Note: the PDK is modified. The flow below ran on IHP SG13G2 with a modified .lib file, in which the cells' delays, pin capacitances and power were randomly rescaled. The results are therefore not those of the original IHP SG13G2. The other PDK files (.lef, .gds, wire RC) are unchanged.

## src/rtl/psum_scatter_accum.sv

```systemverilog
// Scatter-accumulate of PE product beats into an out_size x out_size
// partial-sum map, with a raster-order drain that self-clears the map.
module psum_scatter_accum #(
  parameter int col_length  = 8,
  parameter int word_length = 8,
  parameter int lanes       = 16,
  parameter int out_size    = 7,
  parameter int acc_width   = 24
) (
  input  logic                                 clk,
  input  logic                                 rst,
  input  logic                                 in_valid,
  output logic                                 in_ready,
  input  logic [2*word_length*lanes-1:0]       data_in,
  input  logic [col_length*lanes-1:0]          data_in_cols,
  input  logic [col_length*lanes-1:0]          data_in_rows,
  input  logic                                 flush,
  output logic                                 busy,
  output logic                                 out_valid,
  output logic signed [acc_width-1:0]          out_data,
  output logic [col_length-1:0]                out_row,
  output logic [col_length-1:0]                out_col,
  output logic                                 out_last
);

  localparam int          PW    = 2 * word_length;
  localparam int unsigned MAP_N = out_size * out_size;
  localparam int          AW    = (MAP_N > 1) ? $clog2(MAP_N) : 1;
  localparam int          LW    = (lanes > 1) ? $clog2(lanes) : 1;

  localparam logic [col_length-1:0] COORD_LIM = col_length'(out_size);
  localparam logic [col_length-1:0] COORD_TOP = col_length'(out_size - 1);
  localparam logic [AW-1:0]         OUT_SZ_A  = AW'(out_size);
  localparam logic [AW-1:0]         IDX_LAST  = AW'(MAP_N - 1);
  localparam logic [LW-1:0]         LANE_LAST = LW'(lanes - 1);

  localparam logic signed [acc_width:0] SUM_MAX = {2'b00, {(acc_width-1){1'b1}}};
  localparam logic signed [acc_width:0] SUM_MIN = {2'b11, {(acc_width-1){1'b0}}};

  typedef enum logic [1:0] {S_IDLE, S_ACCUM, S_DRAIN} state_t;

  state_t                         r_state;
  state_t                         w_next;
  logic [PW*lanes-1:0]            r_beat_data;
  logic [col_length*lanes-1:0]    r_beat_rows;
  logic [col_length*lanes-1:0]    r_beat_cols;
  logic [LW-1:0]                  r_lane;
  logic [AW-1:0]                  r_idx;
  logic [col_length-1:0]          r_drow;
  logic [col_length-1:0]          r_dcol;
  logic                           r_flush_pending;
  logic signed [acc_width-1:0]    r_map [MAP_N];

  logic                           w_accept;
  logic                           w_lane_last;
  logic                           w_drain_last;
  logic signed [PW-1:0]           w_prod;
  logic signed [col_length-1:0]   w_row;
  logic signed [col_length-1:0]   w_col;
  logic                           w_in_range;
  logic [AW-1:0]                  w_addr;
  logic signed [acc_width:0]      w_sum;
  logic signed [acc_width-1:0]    w_sat;

  assign w_accept     = (r_state == S_IDLE) && in_valid;
  assign w_lane_last  = (r_lane == LANE_LAST);
  assign w_drain_last = (r_idx == IDX_LAST);

  // in_ready is gated by rst so it reads 0 for the whole reset interval
  assign in_ready = rst && (r_state == S_IDLE);
  assign busy     = (r_state != S_IDLE) || r_flush_pending;

  // Select the current lane, range-check its coordinates, form the saturated sum
  always_comb begin
    w_prod = r_beat_data[r_lane*PW +: PW];
    w_row  = r_beat_rows[r_lane*col_length +: col_length];
    w_col  = r_beat_cols[r_lane*col_length +: col_length];
    // sign bit rules out negatives so the upper-bound test can be unsigned
    w_in_range = !w_row[col_length-1] && !w_col[col_length-1] &&
                 (unsigned'(w_row) < COORD_LIM) && (unsigned'(w_col) < COORD_LIM);
    w_addr = AW'(unsigned'(w_row)) * OUT_SZ_A + AW'(unsigned'(w_col));
    w_sum  = (acc_width+1)'(r_map[w_addr]) + (acc_width+1)'(w_prod);
    if (w_sum > SUM_MAX) begin
      w_sat = SUM_MAX[acc_width-1:0];
    end else if (w_sum < SUM_MIN) begin
      w_sat = SUM_MIN[acc_width-1:0];
    end else begin
      w_sat = w_sum[acc_width-1:0];
    end
  end

  // State register
  always_ff @(posedge clk or negedge rst) begin
    if (!rst) r_state <= S_IDLE;
    else      r_state <= w_next;
  end

  // Next-state logic; an incoming beat wins over a pending flush
  always_comb begin
    w_next = r_state;
    case (r_state)
      S_IDLE: begin
        if (in_valid)             w_next = S_ACCUM;
        else if (r_flush_pending) w_next = S_DRAIN;
      end
      S_ACCUM: if (w_lane_last)  w_next = S_IDLE;
      S_DRAIN: if (w_drain_last) w_next = S_IDLE;
      default: w_next = S_IDLE;
    endcase
  end

  // Beat capture and lane sequencing
  always_ff @(posedge clk or negedge rst) begin
    if (!rst) begin
      r_beat_data <= '0;
      r_beat_rows <= '0;
      r_beat_cols <= '0;
      r_lane      <= '0;
    end else if (w_accept) begin
      r_beat_data <= data_in;
      r_beat_rows <= data_in_rows;
      r_beat_cols <= data_in_cols;
      r_lane      <= '0;
    end else if (r_state == S_ACCUM) begin
      r_lane <= r_lane + LW'(1);
    end
  end

  // Raster counters for the drain, parked at zero whenever idle
  always_ff @(posedge clk or negedge rst) begin
    if (!rst) begin
      r_idx  <= '0;
      r_drow <= '0;
      r_dcol <= '0;
    end else if (r_state == S_DRAIN) begin
      r_idx <= r_idx + AW'(1);
      if (r_dcol == COORD_TOP) begin
        r_dcol <= '0;
        r_drow <= r_drow + col_length'(1);
      end else begin
        r_dcol <= r_dcol + col_length'(1);
      end
    end else begin
      r_idx  <= '0;
      r_drow <= '0;
      r_dcol <= '0;
    end
  end

  // Flush request latch; completion of a drain clears it even if flush is still high
  always_ff @(posedge clk or negedge rst) begin
    if (!rst)                                   r_flush_pending <= 1'b0;
    else if ((r_state == S_DRAIN) && w_drain_last) r_flush_pending <= 1'b0;
    else if (flush)                             r_flush_pending <= 1'b1;
  end

  // Partial-sum map: accumulate one lane per cycle, clear entries as they drain
  always_ff @(posedge clk or negedge rst) begin
    if (!rst) begin
      for (int unsigned i = 0; i < MAP_N; i++) r_map[i] <= '0;
    end else if ((r_state == S_ACCUM) && w_in_range) begin
      r_map[w_addr] <= w_sat;
    end else if (r_state == S_DRAIN) begin
      r_map[r_idx] <= '0;
    end
  end

  // Registered drain outputs
  always_ff @(posedge clk or negedge rst) begin
    if (!rst) begin
      out_valid <= 1'b0;
      out_data  <= '0;
      out_row   <= '0;
      out_col   <= '0;
      out_last  <= 1'b0;
    end else if (r_state == S_DRAIN) begin
      out_valid <= 1'b1;
      out_data  <= r_map[r_idx];
      out_row   <= r_drow;
      out_col   <= r_dcol;
      out_last  <= w_drain_last;
    end else begin
      out_valid <= 1'b0;
      out_data  <= '0;
      out_row   <= '0;
      out_col   <= '0;
      out_last  <= 1'b0;
    end
  end

endmodule

```

## config.mk

```make
export PLATFORM = ihp-sg13g2
export DESIGN_NAME = psum_scatter_accum
export DESIGN_NICKNAME = d
export VERILOG_FILES = /design/src/rtl/psum_scatter_accum.sv
export SDC_FILE = /design/constraint.sdc
export NUM_CORES = 2
export LEC_CHECK = 0
export BUFFER_PORTS_ARGS = -buffer_cell sg13g2_buf_2
export CAP_MARGIN = 40
export CORE_MARGIN = 20
export CORE_UTILIZATION = 45
export DETAILED_ROUTE_END_ITERATION = 7
export HOLD_SLACK_MARGIN = 0.15
export LIB_FILES = /design/modified/sg13g2_stdcell_typ_1p20V_25C.lib
export PLACE_DENSITY_LB_ADDON = 0.1
export SLEW_MARGIN = 5
export SYNTH_ARGS = -nofsm -noshare
export SYNTH_HDL_FRONTEND = slang
export SYNTH_SLANG_ARGS = --single-unit
```

## constraint.sdc

```tcl
create_clock -name clk -period 10.95 [get_ports clk]
set_clock_uncertainty 0.1 [all_clocks]
set_input_delay 1.095 -clock clk [delete_from_list [all_inputs] [get_ports clk]]
set_output_delay 1.095 -clock clk [all_outputs]
set_load 0.05 [all_outputs]
```

## ihp-sg13g2_excerpts/config.mk

```make
# From ihp-sg13g2/config.mk (excerpt)
# The design's config.mk overrides what is set with ?=.
export DONT_USE_CELLS += \
sg13g2_lgcp_1 \
sg13g2_sighold \
sg13g2_slgcp_1 \
sg13g2_dfrbp_2
export IO_PLACER_V ?= Metal2
export IO_PLACER_H ?= Metal3
export CORE_MARGIN ?= 17.5
export PLACE_DENSITY ?= 0.65
export MIN_ROUTING_LAYER    ?= Metal2
export MAX_ROUTING_LAYER    ?= Metal5
```

## ihp-sg13g2_excerpts/tech.lef

```lef
# From ihp-sg13g2/lef/sg13g2_tech.lef (excerpt)
LAYER Metal1
  TYPE ROUTING ;
  DIRECTION HORIZONTAL ;
  PITCH 0.42 ;
  WIDTH 0.16 ;
END Metal1
LAYER Metal2
  TYPE ROUTING ;
  DIRECTION VERTICAL ;
  PITCH 0.48 ;
  WIDTH 0.20 ;
END Metal2
LAYER Metal3
  TYPE ROUTING ;
  DIRECTION HORIZONTAL ;
  PITCH 0.42 ;
  WIDTH 0.20 ;
END Metal3
LAYER Metal4
  TYPE ROUTING ;
  DIRECTION VERTICAL ;
  PITCH 0.48 ;
  WIDTH 0.20 ;
END Metal4
LAYER Metal5
  TYPE ROUTING ;
  DIRECTION HORIZONTAL ;
  PITCH 0.42 ;
  WIDTH 0.20 ;
END Metal5
# From ihp-sg13g2/lef/sg13g2_stdcell.lef (excerpt)
SITE CoreSite
  CLASS CORE ;
  SIZE 0.48 BY 3.78 ;
END CoreSite
```

## ihp-sg13g2_excerpts/setRC.tcl

```tcl
# From ihp-sg13g2/setRC.tcl (excerpt)
# Resistance in kohm and capacitance in pF, per um of wire. Final timing uses extracted values instead.
set_layer_rc -layer Metal2 -resistance 2.53519E-03 -capacitance 1.69121E-04
set_layer_rc -layer Metal3 -resistance 1.54329E-03 -capacitance 1.82832E-04
set_layer_rc -layer Metal4 -resistance 6.31424E-04 -capacitance 1.66454E-04
set_layer_rc -layer Metal5 -resistance 6.84051E-04 -capacitance 8.57431E-05
set_wire_rc -signal -resistance 2.07259E-03 -capacitance 1.73072E-04
set_wire_rc -clock -resistance 2.48603E-03 -capacitance 1.44812E-04
```

## ihp-sg13g2_excerpts/modified/cells.lib

```liberty
/* modified .lib (not the original values) */
/* Excerpt of the modified library that the flow read. Cells: for some kinds of gate, the type with
   the most total area after synthesis. Some cells of the worst setup path after layout are
   included. Some of that path's arcs have their delay table, with only the index points near the
   path's slews and loads. Of an arc's conditions, only those that set its delay on the path are
   kept. Further tables are examples, with their first few index points only. Other cells,
   attributes and tables are omitted. */
/* /design/modified/sg13g2_stdcell_typ_1p20V_25C.lib (modified) */
library (sg13g2_stdcell_typ_1p20V_25C) {
  delay_model : table_lookup;
  capacitive_load_unit (1,pf);
  leakage_power_unit : "1pW";
  time_unit : "1ns";
  voltage_unit : "1V";
  nom_voltage : 1.2;
  power_lut_template (POWER_7x7ds1) {
    variable_1 : input_transition_time;
    variable_2 : total_output_net_capacitance;
  }
  lu_table_template (TIMING_DELAY_7x7ds1) {
    variable_1 : input_net_transition;
    variable_2 : total_output_net_capacitance;
  }
  power_lut_template (passive_POWER_7x1ds1) {
    variable_1 : input_transition_time;
  }
  cell (sg13g2_a21oi_1) {
    area : 9.072;
    pin (Y) {
      direction : "output";
      function : "!((A1*A2)+B1)";
      timing () {
        related_pin : "B1";
        timing_sense : negative_unate;
        timing_type : combinational;
        when : "(A1 * !A2)";
        cell_fall (TIMING_DELAY_7x7ds1) {
          index_1 ("0.3294, 0.6408, 1.263");
          index_2 ("0.001, 0.0234");
          values ( \
            "0.0684467, 0.200553", \
            "0.0875888, 0.274131", \
            "0.111191, 0.375843" \
          );
        }
      }
    }
    pin (A1) {
      direction : "input";
      capacitance : 0.00265225;
    }
    pin (A2) {
      direction : "input";
      capacitance : 0.00268355;
    }
    pin (B1) {
      direction : "input";
      capacitance : 0.0025329;
    }
  }
  cell (sg13g2_a22oi_1) {
    area : 10.8486;
    cell_leakage_power : 188.856;
    pin (Y) {
      direction : "output";
      function : "!((A1*A2)+(B1*B2))";
    }
    pin (A1) {
      direction : "input";
      capacitance : 0.00273118;
    }
    pin (A2) {
      direction : "input";
      capacitance : 0.00272421;
    }
    pin (B1) {
      direction : "input";
      capacitance : 0.00267333;
    }
    pin (B2) {
      direction : "input";
      capacitance : 0.00265354;
    }
  }
  cell (sg13g2_and2_1) {
    area : 9.072;
    cell_leakage_power : 224.304;
    pin (X) {
      direction : "output";
      function : "(A*B)";
    }
    pin (A) {
      direction : "input";
      capacitance : 0.0021866;
    }
    pin (B) {
      direction : "input";
      capacitance : 0.00218106;
    }
  }
  cell (sg13g2_and3_1) {
    area : 12.7008;
    pin (X) {
      direction : "output";
      function : "(A*B*C)";
      timing () {
        related_pin : "B";
        timing_sense : positive_unate;
        timing_type : combinational;
        cell_rise (TIMING_DELAY_7x7ds1) {
          index_1 ("0.0966, 0.174, 0.3294");
          index_2 ("0.001, 0.0234, 0.039");
          values ( \
            "0.140163, 0.222447, 0.27012", \
            "0.16476, 0.248842, 0.296622", \
            "0.201449, 0.288891, 0.336564" \
          );
        }
      }
    }
    pin (A) {
      direction : "input";
      capacitance : 0.00218072;
    }
    pin (B) {
      direction : "input";
      capacitance : 0.00216239;
    }
    pin (C) {
      direction : "input";
      capacitance : 0.00216933;
    }
  }
  cell (sg13g2_buf_1) {
    area : 7.2576;
    cell_leakage_power : 126.865;
    pin (X) {
      direction : "output";
      function : "A";
      timing () {
        related_pin : "A";
        timing_sense : positive_unate;
        timing_type : combinational;
        cell_rise (TIMING_DELAY_7x7ds1) {
          index_1 ("0.0966, 0.174, 0.3294, 0.6408, 1.263, 2.5074");
          index_2 ("0.0234, 0.039, 0.0648, 0.108");
          values ( \
            "0.147736, 0.190946, 0.262043, 0.381174", \
            "0.169071, 0.2122, 0.283416, 0.402387", \
            "0.200677, 0.243724, 0.314619, 0.433451", \
            "0.246518, 0.289196, 0.360001, 0.478391", \
            "0.31202, 0.354621, 0.42486, 0.543411", \
            "0.4026, 0.448945, 0.520072, 0.638966" \
          );
        }
      }
    }
    pin (A) {
      direction : "input";
      capacitance : 0.00258026;
    }
  }
  cell (sg13g2_dfrbpq_1) {
    area : 48.9888;
    cell_leakage_power : 551.357;
    pin (Q) {
      direction : "output";
      function : "IQ";
      timing () {
        related_pin : "CLK";
        timing_sense : non_unate;
        timing_type : rising_edge;
        cell_rise (TIMING_DELAY_7x7ds1) {
          index_1 ("0.0186, 0.0966");
          index_2 ("0.001, 0.0234");
          values ( \
            "0.214147, 0.303532", \
            "0.26562, 0.355792" \
          );
        }
      }
    }
    pin (CLK) {
      direction : "input";
      capacitance : 0.00227114;
      internal_power () {
        rise_power (passive_POWER_7x1ds1) {
          index_1 ("0.0186, 0.0966");
          values ( \
            "0.0143608, 0.0138587" \
          );
        }
      }
    }
    pin (D) {
      direction : "input";
      capacitance : 0.00116409;
    }
    pin (RESET_B) {
      direction : "input";
      capacitance : 0.00417106;
    }
    ff (IQ,IQN) {
      clear : "RESET_B'";
      clocked_on : "CLK";
      next_state : "D";
    }
  }
  cell (sg13g2_inv_1) {
    area : 5.4432;
    cell_leakage_power : 98.915;
    pin (Y) {
      direction : "output";
      function : "!(A)";
      timing () {
        related_pin : "A";
        timing_sense : negative_unate;
        timing_type : combinational;
        cell_rise (TIMING_DELAY_7x7ds1) {
          index_1 ("0.0186, 0.0966, 0.174");
          index_2 ("0.001, 0.0234, 0.039");
          values ( \
            "0.0271454, 0.112064, 0.169141", \
            "0.0525801, 0.16814, 0.227491", \
            "0.0652863, 0.21256, 0.278833" \
          );
        }
      }
    }
    pin (A) {
      direction : "input";
      capacitance : 0.00243733;
    }
  }
  cell (sg13g2_mux2_1) {
    area : 18.144;
    cell_leakage_power : 468.044;
    pin (X) {
      direction : "output";
      function : "(!S*A0)+(S*A1)";
      internal_power () {
        related_pin : "S";
        rise_power (POWER_7x7ds1) {
          index_1 ("0.0186, 0.0966");
          index_2 ("0.001, 0.0234");
          values ( \
            "0.00853216, 0.00888993", \
            "0.0084463, 0.00878593" \
          );
        }
      }
    }
    pin (A0) {
      direction : "input";
      capacitance : 0.00225225;
    }
    pin (A1) {
      direction : "input";
      capacitance : 0.00233653;
    }
    pin (S) {
      direction : "input";
      capacitance : 0.00409075;
    }
  }
  cell (sg13g2_mux4_1) {
    area : 38.1024;
    pin (X) {
      direction : "output";
      function : "(A0*(!S0*!S1))+(A1*(S0*!S1))+(A2*(!S0*S1))+(A3*(S0*S1))";
      timing () {
        related_pin : "S0";
        timing_sense : negative_unate;
        timing_type : combinational;
        when : "(A2 * !A3 * S1)";
        cell_fall (TIMING_DELAY_7x7ds1) {
          index_1 ("0.174, 0.3294");
          index_2 ("0.001, 0.0234, 0.039");
          values ( \
            "0.296041, 0.388056, 0.433537", \
            "0.338407, 0.430204, 0.475501" \
          );
        }
      }
    }
    pin (A0) {
      direction : "input";
      capacitance : 0.00225374;
    }
    pin (A1) {
      direction : "input";
      capacitance : 0.00223539;
    }
    pin (A2) {
      direction : "input";
      capacitance : 0.00225265;
    }
    pin (A3) {
      direction : "input";
      capacitance : 0.00230268;
    }
    pin (S0) {
      direction : "input";
      capacitance : 0.00668151;
    }
    pin (S1) {
      direction : "input";
      capacitance : 0.00406462;
    }
  }
  cell (sg13g2_nand2_1) {
    area : 7.2576;
    cell_leakage_power : 116.994;
    pin (Y) {
      direction : "output";
      function : "!(A*B)";
      timing () {
        related_pin : "B";
        timing_sense : negative_unate;
        timing_type : combinational;
        cell_fall (TIMING_DELAY_7x7ds1) {
          index_1 ("0.0186, 0.0966, 0.174");
          index_2 ("0.0234, 0.039, 0.0648");
          values ( \
            "0.151247, 0.226394, 0.350599", \
            "0.194771, 0.270843, 0.395355", \
            "0.231704, 0.311522, 0.437743" \
          );
        }
      }
    }
    pin (A) {
      direction : "input";
      capacitance : 0.00305909;
    }
    pin (B) {
      direction : "input";
      capacitance : 0.00315681;
    }
  }
  cell (sg13g2_nor2_1) {
    area : 7.2576;
    cell_leakage_power : 165.018;
    pin (Y) {
      direction : "output";
      function : "!(A+B)";
      timing () {
        related_pin : "A";
        timing_sense : negative_unate;
        timing_type : combinational;
        cell_rise (TIMING_DELAY_7x7ds1) {
          index_1 ("0.0186, 0.0966, 0.174");
          index_2 ("0.001, 0.0234");
          values ( \
            "0.0406895, 0.167729", \
            "0.0636423, 0.197919", \
            "0.076114, 0.22426" \
          );
        }
      }
    }
    pin (A) {
      direction : "input";
      capacitance : 0.00340556;
    }
    pin (B) {
      direction : "input";
      capacitance : 0.00326935;
    }
  }
  cell (sg13g2_o21ai_1) {
    area : 9.072;
    cell_leakage_power : 208.956;
    pin (Y) {
      direction : "output";
      function : "!((A1+A2)*B1)";
      timing () {
        related_pin : "A2";
        timing_sense : negative_unate;
        timing_type : combinational;
        cell_fall (TIMING_DELAY_7x7ds1) {
          index_1 ("0.6408, 1.263");
          index_2 ("0.0648, 0.108, 0.18");
          values ( \
            "0.610861, 0.835323, 1.18286", \
            "0.794581, 1.06059, 1.44834" \
          );
        }
      }
      internal_power () {
        related_pin : "B1";
        rise_power (POWER_7x7ds1) {
          index_1 ("0.0186, 0.0966");
          index_2 ("0.001, 0.0234");
          values ( \
            "0.00234755, 0.00305944", \
            "0.00213496, 0.00273227" \
          );
        }
      }
    }
    pin (A1) {
      direction : "input";
      capacitance : 0.00343898;
    }
    pin (A2) {
      direction : "input";
      capacitance : 0.00340741;
    }
    pin (B1) {
      direction : "input";
      capacitance : 0.00327382;
    }
  }
  cell (sg13g2_or2_1) {
    area : 9.072;
    cell_leakage_power : 204.513;
    pin (X) {
      direction : "output";
      function : "(A+B)";
    }
    pin (A) {
      direction : "input";
      capacitance : 0.00278969;
    }
    pin (B) {
      direction : "input";
      capacitance : 0.00259575;
    }
  }
  cell (sg13g2_or3_1) {
    area : 12.7008;
    pin (X) {
      direction : "output";
      function : "(A+B+C)";
      timing () {
        related_pin : "C";
        timing_sense : positive_unate;
        timing_type : combinational;
        cell_fall (TIMING_DELAY_7x7ds1) {
          index_1 ("0.0966, 0.174");
          index_2 ("0.039, 0.0648, 0.108");
          values ( \
            "0.341407, 0.420839, 0.55035", \
            "0.374691, 0.454414, 0.584282" \
          );
        }
      }
    }
    pin (A) {
      direction : "input";
      capacitance : 0.00293148;
    }
    pin (B) {
      direction : "input";
      capacitance : 0.00285622;
    }
    pin (C) {
      direction : "input";
      capacitance : 0.00271548;
    }
  }
  cell (sg13g2_xnor2_1) {
    area : 14.5152;
    cell_leakage_power : 294.098;
    pin (Y) {
      direction : "output";
      function : "!(A^B)";
      timing () {
        related_pin : "A";
        timing_sense : non_unate;
        timing_type : combinational;
        cell_rise (TIMING_DELAY_7x7ds1) {
          index_1 ("0.3294, 0.6408");
          index_2 ("0.0234, 0.039");
          values ( \
            "0.345749, 0.459152", \
            "0.438157, 0.569251" \
          );
        }
      }
    }
    pin (A) {
      direction : "input";
      capacitance : 0.00477852;
    }
    pin (B) {
      direction : "input";
      capacitance : 0.00432506;
    }
  }
}
```

Results with the modified .lib:
### The excerpt's cells in the synthesized netlist

Instances and area
* dfrbpq_1: number 1759, area 86171.3 um^2
* o21ai_1: number 1406, area 12755.2 um^2
* mux2_1: number 658, area 11938.8 um^2
* a22oi_1: number 1025, area 11119.8 um^2
* nand2_1: number 1512, area 10973.5 um^2
* mux4_1: number 130, area 4953.3 um^2
* buf_1: number 668, area 4848.1 um^2
* a21oi_1: number 141, area 1279.2 um^2
* nor2_1: number 141, area 1023.3 um^2
* and2_1: number 77, area 698.5 um^2
* inv_1: number 103, area 560.6 um^2
* xnor2_1: number 37, area 537.1 um^2
* and3_1: number 22, area 279.4 um^2
* or2_1: number 22, area 199.6 um^2
* or3_1: number 14, area 177.8 um^2
* other types (25): number 1163, area 14856.3 um^2
* all cells: number 8878, area 162371.8 um^2

### Slew, load and delay along the final worst setup path

Loads are pin plus wire capacitance. Wire resistance can move a delay away from a plain table lookup.

* kind: register to register
* clock arrival at the launching flip-flop: 0.4745 ns

Arcs
* dfrbpq_1: pins CLK to Q, edge in and out rise to rise, wire delay to the input 0.0000 ns, slew at the input 0.0253 ns, fanout 5, output load 0.0203 pF, cell delay 0.2954 ns, arrival at the output 0.7699 ns
* buf_1: pins A to X, edge in and out rise to rise, wire delay to the input 0.0001 ns, slew at the input 0.1226 ns, fanout 7, output load 0.0327 pF, cell delay 0.1806 ns, arrival at the output 0.9505 ns
* buf_1: pins A to X, edge in and out rise to rise, wire delay to the input 0.0003 ns, slew at the input 0.1379 ns, fanout 6, output load 0.0479 pF, cell delay 0.2262 ns, arrival at the output 1.1770 ns
* buf_1: pins A to X, edge in and out rise to rise, wire delay to the input 0.0013 ns, slew at the input 0.1980 ns, fanout 8, output load 0.0600 pF, cell delay 0.2742 ns, arrival at the output 1.4525 ns
* mux4_1: pins S0 to X, edge in and out rise to fall, wire delay to the input 0.0004 ns, slew at the input 0.2460 ns, fanout 1, output load 0.0063 pF, cell delay 0.3374 ns, arrival at the output 1.7903 ns
* a22oi_1: pins B1 to Y, edge in and out fall to rise, wire delay to the input 0.0001 ns, slew at the input 0.0574 ns, fanout 1, output load 0.0048 pF, cell delay 0.0923 ns, arrival at the output 1.8826 ns
* nand2_1: pins B to Y, edge in and out rise to fall, wire delay to the input 0.0000 ns, slew at the input 0.0817 ns, fanout 8, output load 0.0498 pF, cell delay 0.3130 ns, arrival at the output 2.1957 ns
* xnor2_1: pins A to Y, edge in and out fall to rise, wire delay to the input 0.0020 ns, slew at the input 0.3377 ns, fanout 7, output load 0.0344 pF, cell delay 0.4282 ns, arrival at the output 2.6259 ns
* a21oi_1: pins B1 to Y, edge in and out rise to fall, wire delay to the input 0.0006 ns, slew at the input 0.3808 ns, fanout 3, output load 0.0116 pF, cell delay 0.1384 ns, arrival at the output 2.7649 ns
* a22oi_1: pins B1 to Y, edge in and out fall to rise, wire delay to the input 0.0000 ns, slew at the input 0.1147 ns, fanout 8, output load 0.0949 pF, cell delay 0.6240 ns, arrival at the output 3.3889 ns
* o21ai_1: pins A2 to Y, edge in and out rise to fall, wire delay to the input 0.0030 ns, slew at the input 0.7785 ns, fanout 8, output load 0.1326 pF, cell delay 1.0035 ns, arrival at the output 4.3954 ns
* buf_2: pins A to X, edge in and out fall to fall, wire delay to the input 0.0020 ns, slew at the input 0.9197 ns, fanout 7, output load 0.0462 pF, cell delay 0.3052 ns, arrival at the output 4.7025 ns
* [... 4 more ...]
* a221oi_1: pins B1 to Y, edge in and out fall to rise, wire delay to the input 0.0052 ns, slew at the input 0.7952 ns, fanout 1, output load 0.0150 pF, cell delay 0.3965 ns, arrival at the output 6.4212 ns
* and4_1: pins D to X, edge in and out rise to rise, wire delay to the input 0.0004 ns, slew at the input 0.3147 ns, fanout 6, output load 0.0241 pF, cell delay 0.3296 ns, arrival at the output 6.7512 ns
* and3_1: pins B to X, edge in and out rise to rise, wire delay to the input 0.0005 ns, slew at the input 0.1276 ns, fanout 2, output load 0.0086 pF, cell delay 0.1781 ns, arrival at the output 6.9298 ns
* and4_1: pins D to X, edge in and out rise to rise, wire delay to the input 0.0001 ns, slew at the input 0.0588 ns, fanout 2, output load 0.0092 pF, cell delay 0.1990 ns, arrival at the output 7.1289 ns
* and2_1: pins B to X, edge in and out rise to rise, wire delay to the input 0.0001 ns, slew at the input 0.0722 ns, fanout 4, output load 0.0190 pF, cell delay 0.1596 ns, arrival at the output 7.2886 ns
* nand3_1: pins C to Y, edge in and out rise to fall, wire delay to the input 0.0004 ns, slew at the input 0.0979 ns, fanout 2, output load 0.0076 pF, cell delay 0.1473 ns, arrival at the output 7.4364 ns
* or3_1: pins C to X, edge in and out fall to fall, wire delay to the input 0.0001 ns, slew at the input 0.1416 ns, fanout 8, output load 0.0483 pF, cell delay 0.3886 ns, arrival at the output 7.8250 ns
* buf_1: pins A to X, edge in and out fall to fall, wire delay to the input 0.0017 ns, slew at the input 0.2208 ns, fanout 8, output load 0.0335 pF, cell delay 0.1933 ns, arrival at the output 8.0200 ns
* a21oi_1: pins A1 to Y, edge in and out fall to rise, wire delay to the input 0.0003 ns, slew at the input 0.1097 ns, fanout 7, output load 0.1812 pF, cell delay 1.0888 ns, arrival at the output 9.1091 ns
* buf_1: pins A to X, edge in and out rise to rise, wire delay to the input 0.0084 ns, slew at the input 1.4464 ns, fanout 8, output load 0.0395 pF, cell delay 0.3695 ns, arrival at the output 9.4869 ns
* buf_1: pins A to X, edge in and out rise to rise, wire delay to the input 0.0002 ns, slew at the input 0.1740 ns, fanout 8, output load 0.0483 pF, cell delay 0.2368 ns, arrival at the output 9.7240 ns
* o21ai_1: pins A1 to Y, edge in and out rise to fall, wire delay to the input 0.0018 ns, slew at the input 0.1998 ns, fanout 1, output load 0.0033 pF, cell delay 0.1198 ns, arrival at the output 9.8455 ns

* arrival: 9.8456 ns
* data required time: 11.1450 ns
* path slack: 1.2994 ns

Results with the modified .lib:
==> qor.txt <==
synthesized area per cell = 18.3 µm²
vias per std cell = 8.09
Hold Path Depth = 1
io pins = 560
Overflow after GRT = 0
Crit Path Max Fanout = 8
CP startpoint = r_lane[2]$_DFFE_PN0P_
hold path start = r_drow[7]$_DFFE_PN0P_
Achievable Freq = 104 MHz
max-fanout violation count = 1
HPWL Detailed = 426 mm
die area = 411,000 µm²
setup TNS = 0 ns
clock sinks = 1,759
Sequential Area = 86,200 µm²
status = finished, violations left
Seq/Total Area, Yosys = 53.1%
largest net degree at the start of global routing = 17
vias in the first global route = 80,000
root buf cell = buf_16
Hold Crit Class = reg2reg
unrepaired setup endpoints after global routing = no
count leader, synth = dfrbpq_1
DRC Markers = 0
period utilization = 88.1%
area delta synth->final = 10.2%
Worst slew margin = 36.1%
Final Setup Violations = 0
Worst-path clk slew = 0.03 ns
post-synth top area cell = dfrbpq_1
die height = 641 µm
clock buffer depth = 4
CTS tree = done
Yosys cell types = 40
top cell type's share of synthesized area = 53.1%
Final Critical Period = 9.65 ns
violated checks = fanout limit
Reg2Reg Depth = 27
WL/cell = 54.6 µm
main flop type after synthesis = dfrbpq_1
GPL Wtd Cong = 0.643
Die W = 641 µm
Port-buffer cells = 559
area of the multi-input gates = 64,700 µm²
share of cells above drive strength 1 = 8.67%
top cells by area, synth = dfrbpq_1 53%, o21ai_1 7.9%, mux2_1 7.4%
r2r startpoint = r_lane[2]$_DFFE_PN0P_
Final ANT Viol Nets = 0
setup repair bufs after CTS = 0
Critical Path End Type = flop
CTS Buf Count = 269
H-Tree Depth = 5
syn_nets = 9,394
first-pass GRT wire length = 745 mm
max cap viols = 0
routed wire length = 548 mm
drt pass-1 iters = 5
Setup crit start kind = flop
core area = 359,000 µm²
Syn. warnings = 1
Iter 0 DRT Violations = 8,391
Worst Path Required = 11.14 ns
Mapped Cells = 8,878
initial antenna violation count = 4
kind of critical path = reg2reg
Synth Register Bits = 1,759
most frequent cells after synthesis = 1,759 x dfrbpq_1, 1,512 x nand2_1, 1,406 x o21ai_1
gr usage total = 16.5%
Starting Density = 45.3%
Hold Fails Final Rpt = 0
Rows = 158
tap cells = 0
post_cts resized = 0
Slew Viols, Final = 0
dpl cells = 9,755
# hold bufs at CTS = 0
Nets = 10,500
actual slew at the worst max-slew pin = 1.60 ns
Data arrival, critical path = 9.85 ns
vias = 81,100
Fill cells = 20,000
synthesized cell area = 162,000 µm²
Clk Latency, worst-skew pair = 0.49 ns
Cell Count, Final, Fillers Out = 10,000
## path summary, 6_finish.rpt
path	to	slack, ns
max	r_map[154]$_DFFE_PN0P_	1.30
min	out_row[7]$_DFF_PN0_	0.27
max reg2reg	r_map[154]$_DFFE_PN0P_	1.30
min reg2reg	out_row[7]$_DFF_PN0_	0.27
max in group asynchronous	r_map[405]$_DFFE_PN0P_	7.07
min in group asynchronous	r_beat_data[174]$_DFFE_PN0P_	1.10
## kinds of logic (layout without fill, tap and decap cells)
group | count (synthesis) | after routing | share of synthesized area, %
and+or+nand+nor | 2379 | 2379 | 12.1
buffers and inverters | 1164 | 2315 | 7.08
DFF | 1759 | 1759 | 53.1
other | 0 | 1 | 0
muxes | 788 | 788 | 10.4
xor gates and xnor gates | 54 | 54 | 0.483
AOI/OAI and AO/OA | 2734 | 2734 | 16.9
## worst max-delay path, cell delays in order (launching register included)
cell      delay, ns
dfrbpq_1       0.30
buf_1          0.18
buf_1          0.23
buf_1          0.27
mux4_1         0.34
a22oi_1        0.09
nand2_1        0.31
xnor2_1        0.43
a21oi_1        0.14
a22oi_1        0.62
o21ai_1        1.00
buf_2          0.31
buf_1          0.26
buf_1          0.24
a22oi_1        0.13
nand4_1        0.69
a221oi_1       0.40
and4_1         0.33
and3_1         0.18
and4_1         0.20
and2_1         0.16
nand3_1        0.15
or3_1          0.39
buf_1          0.19
a21oi_1        1.09
buf_1          0.37
buf_1          0.24
o21ai_1        0.12
## metal layers
layer   share of wire [%]  vias up  global-route usage [%]  wire length [µm]
Metal2                 40    39500                    33.9            221000
Metal5                1.5        -                   0.623              8470
Metal1                  -    35900                       -                 -
Metal4                9.7      492                    2.59             53000
Metal3                 48     5243                    29.4            265000
## registers in the layout, indices dropped and copies added, names as in the netlist, 2 cells and up
name,flops
out_col,8
out_data,24
out_row,8
r_beat_cols,128
r_beat_data,256
r_beat_rows,128
r_dcol,8
r_drow,8
r_idx,6
r_lane,4
r_map,1176
r_state,2
## per-stage QoR
stage          hold WS (ns)  worst slack (ns)  cell area, µm²  utilization [%]
6_report              0.270              1.30          179000             49.9
5_1_grt               0.285              1.06          179000             49.9
4_1_cts               0.259              1.70          179000             49.9
3_5_place_dp          0.265              1.74          167000             46.4
3_3_place_gp          0.266              2.03          167000             46.4
2_1_floorplan         0.244              6.42          162000                -
## area by class of cell
class                      count  area share, %
sequential                  1759           48.2
multi-input combinational   5955           36.2
timing repair buffer        1936           8.43
clock buffer                 273           6.92
inverter                     105          0.321
clock inverter                 1        0.00304
antenna                        1        0.00304
## cell usage in the layout (no fill, tap or decap), types with 23 or more instances in the layout
master    count
mux2_1      658
xnor2_1      37
and2_1       77
nand3_1      76
mux4_1      130
a22oi_1    1025
nand2b_1    104
buf_2       567
buf_1      1369
a221oi_1    124
buf_16      273
a21o_1       34
nand4_1     230
nor4_1       31
dfrbpq_1   1759
a21oi_1     141
nor3_1       52
nor2b_1      23
and4_1       38
nor2_1      141
inv_1       104
nand2_1    1512
o21ai_1    1406
Power is left out: the tool's default activity adds up to more than one toggle a clock period on the data nets, which glitch-free logic cannot reach.
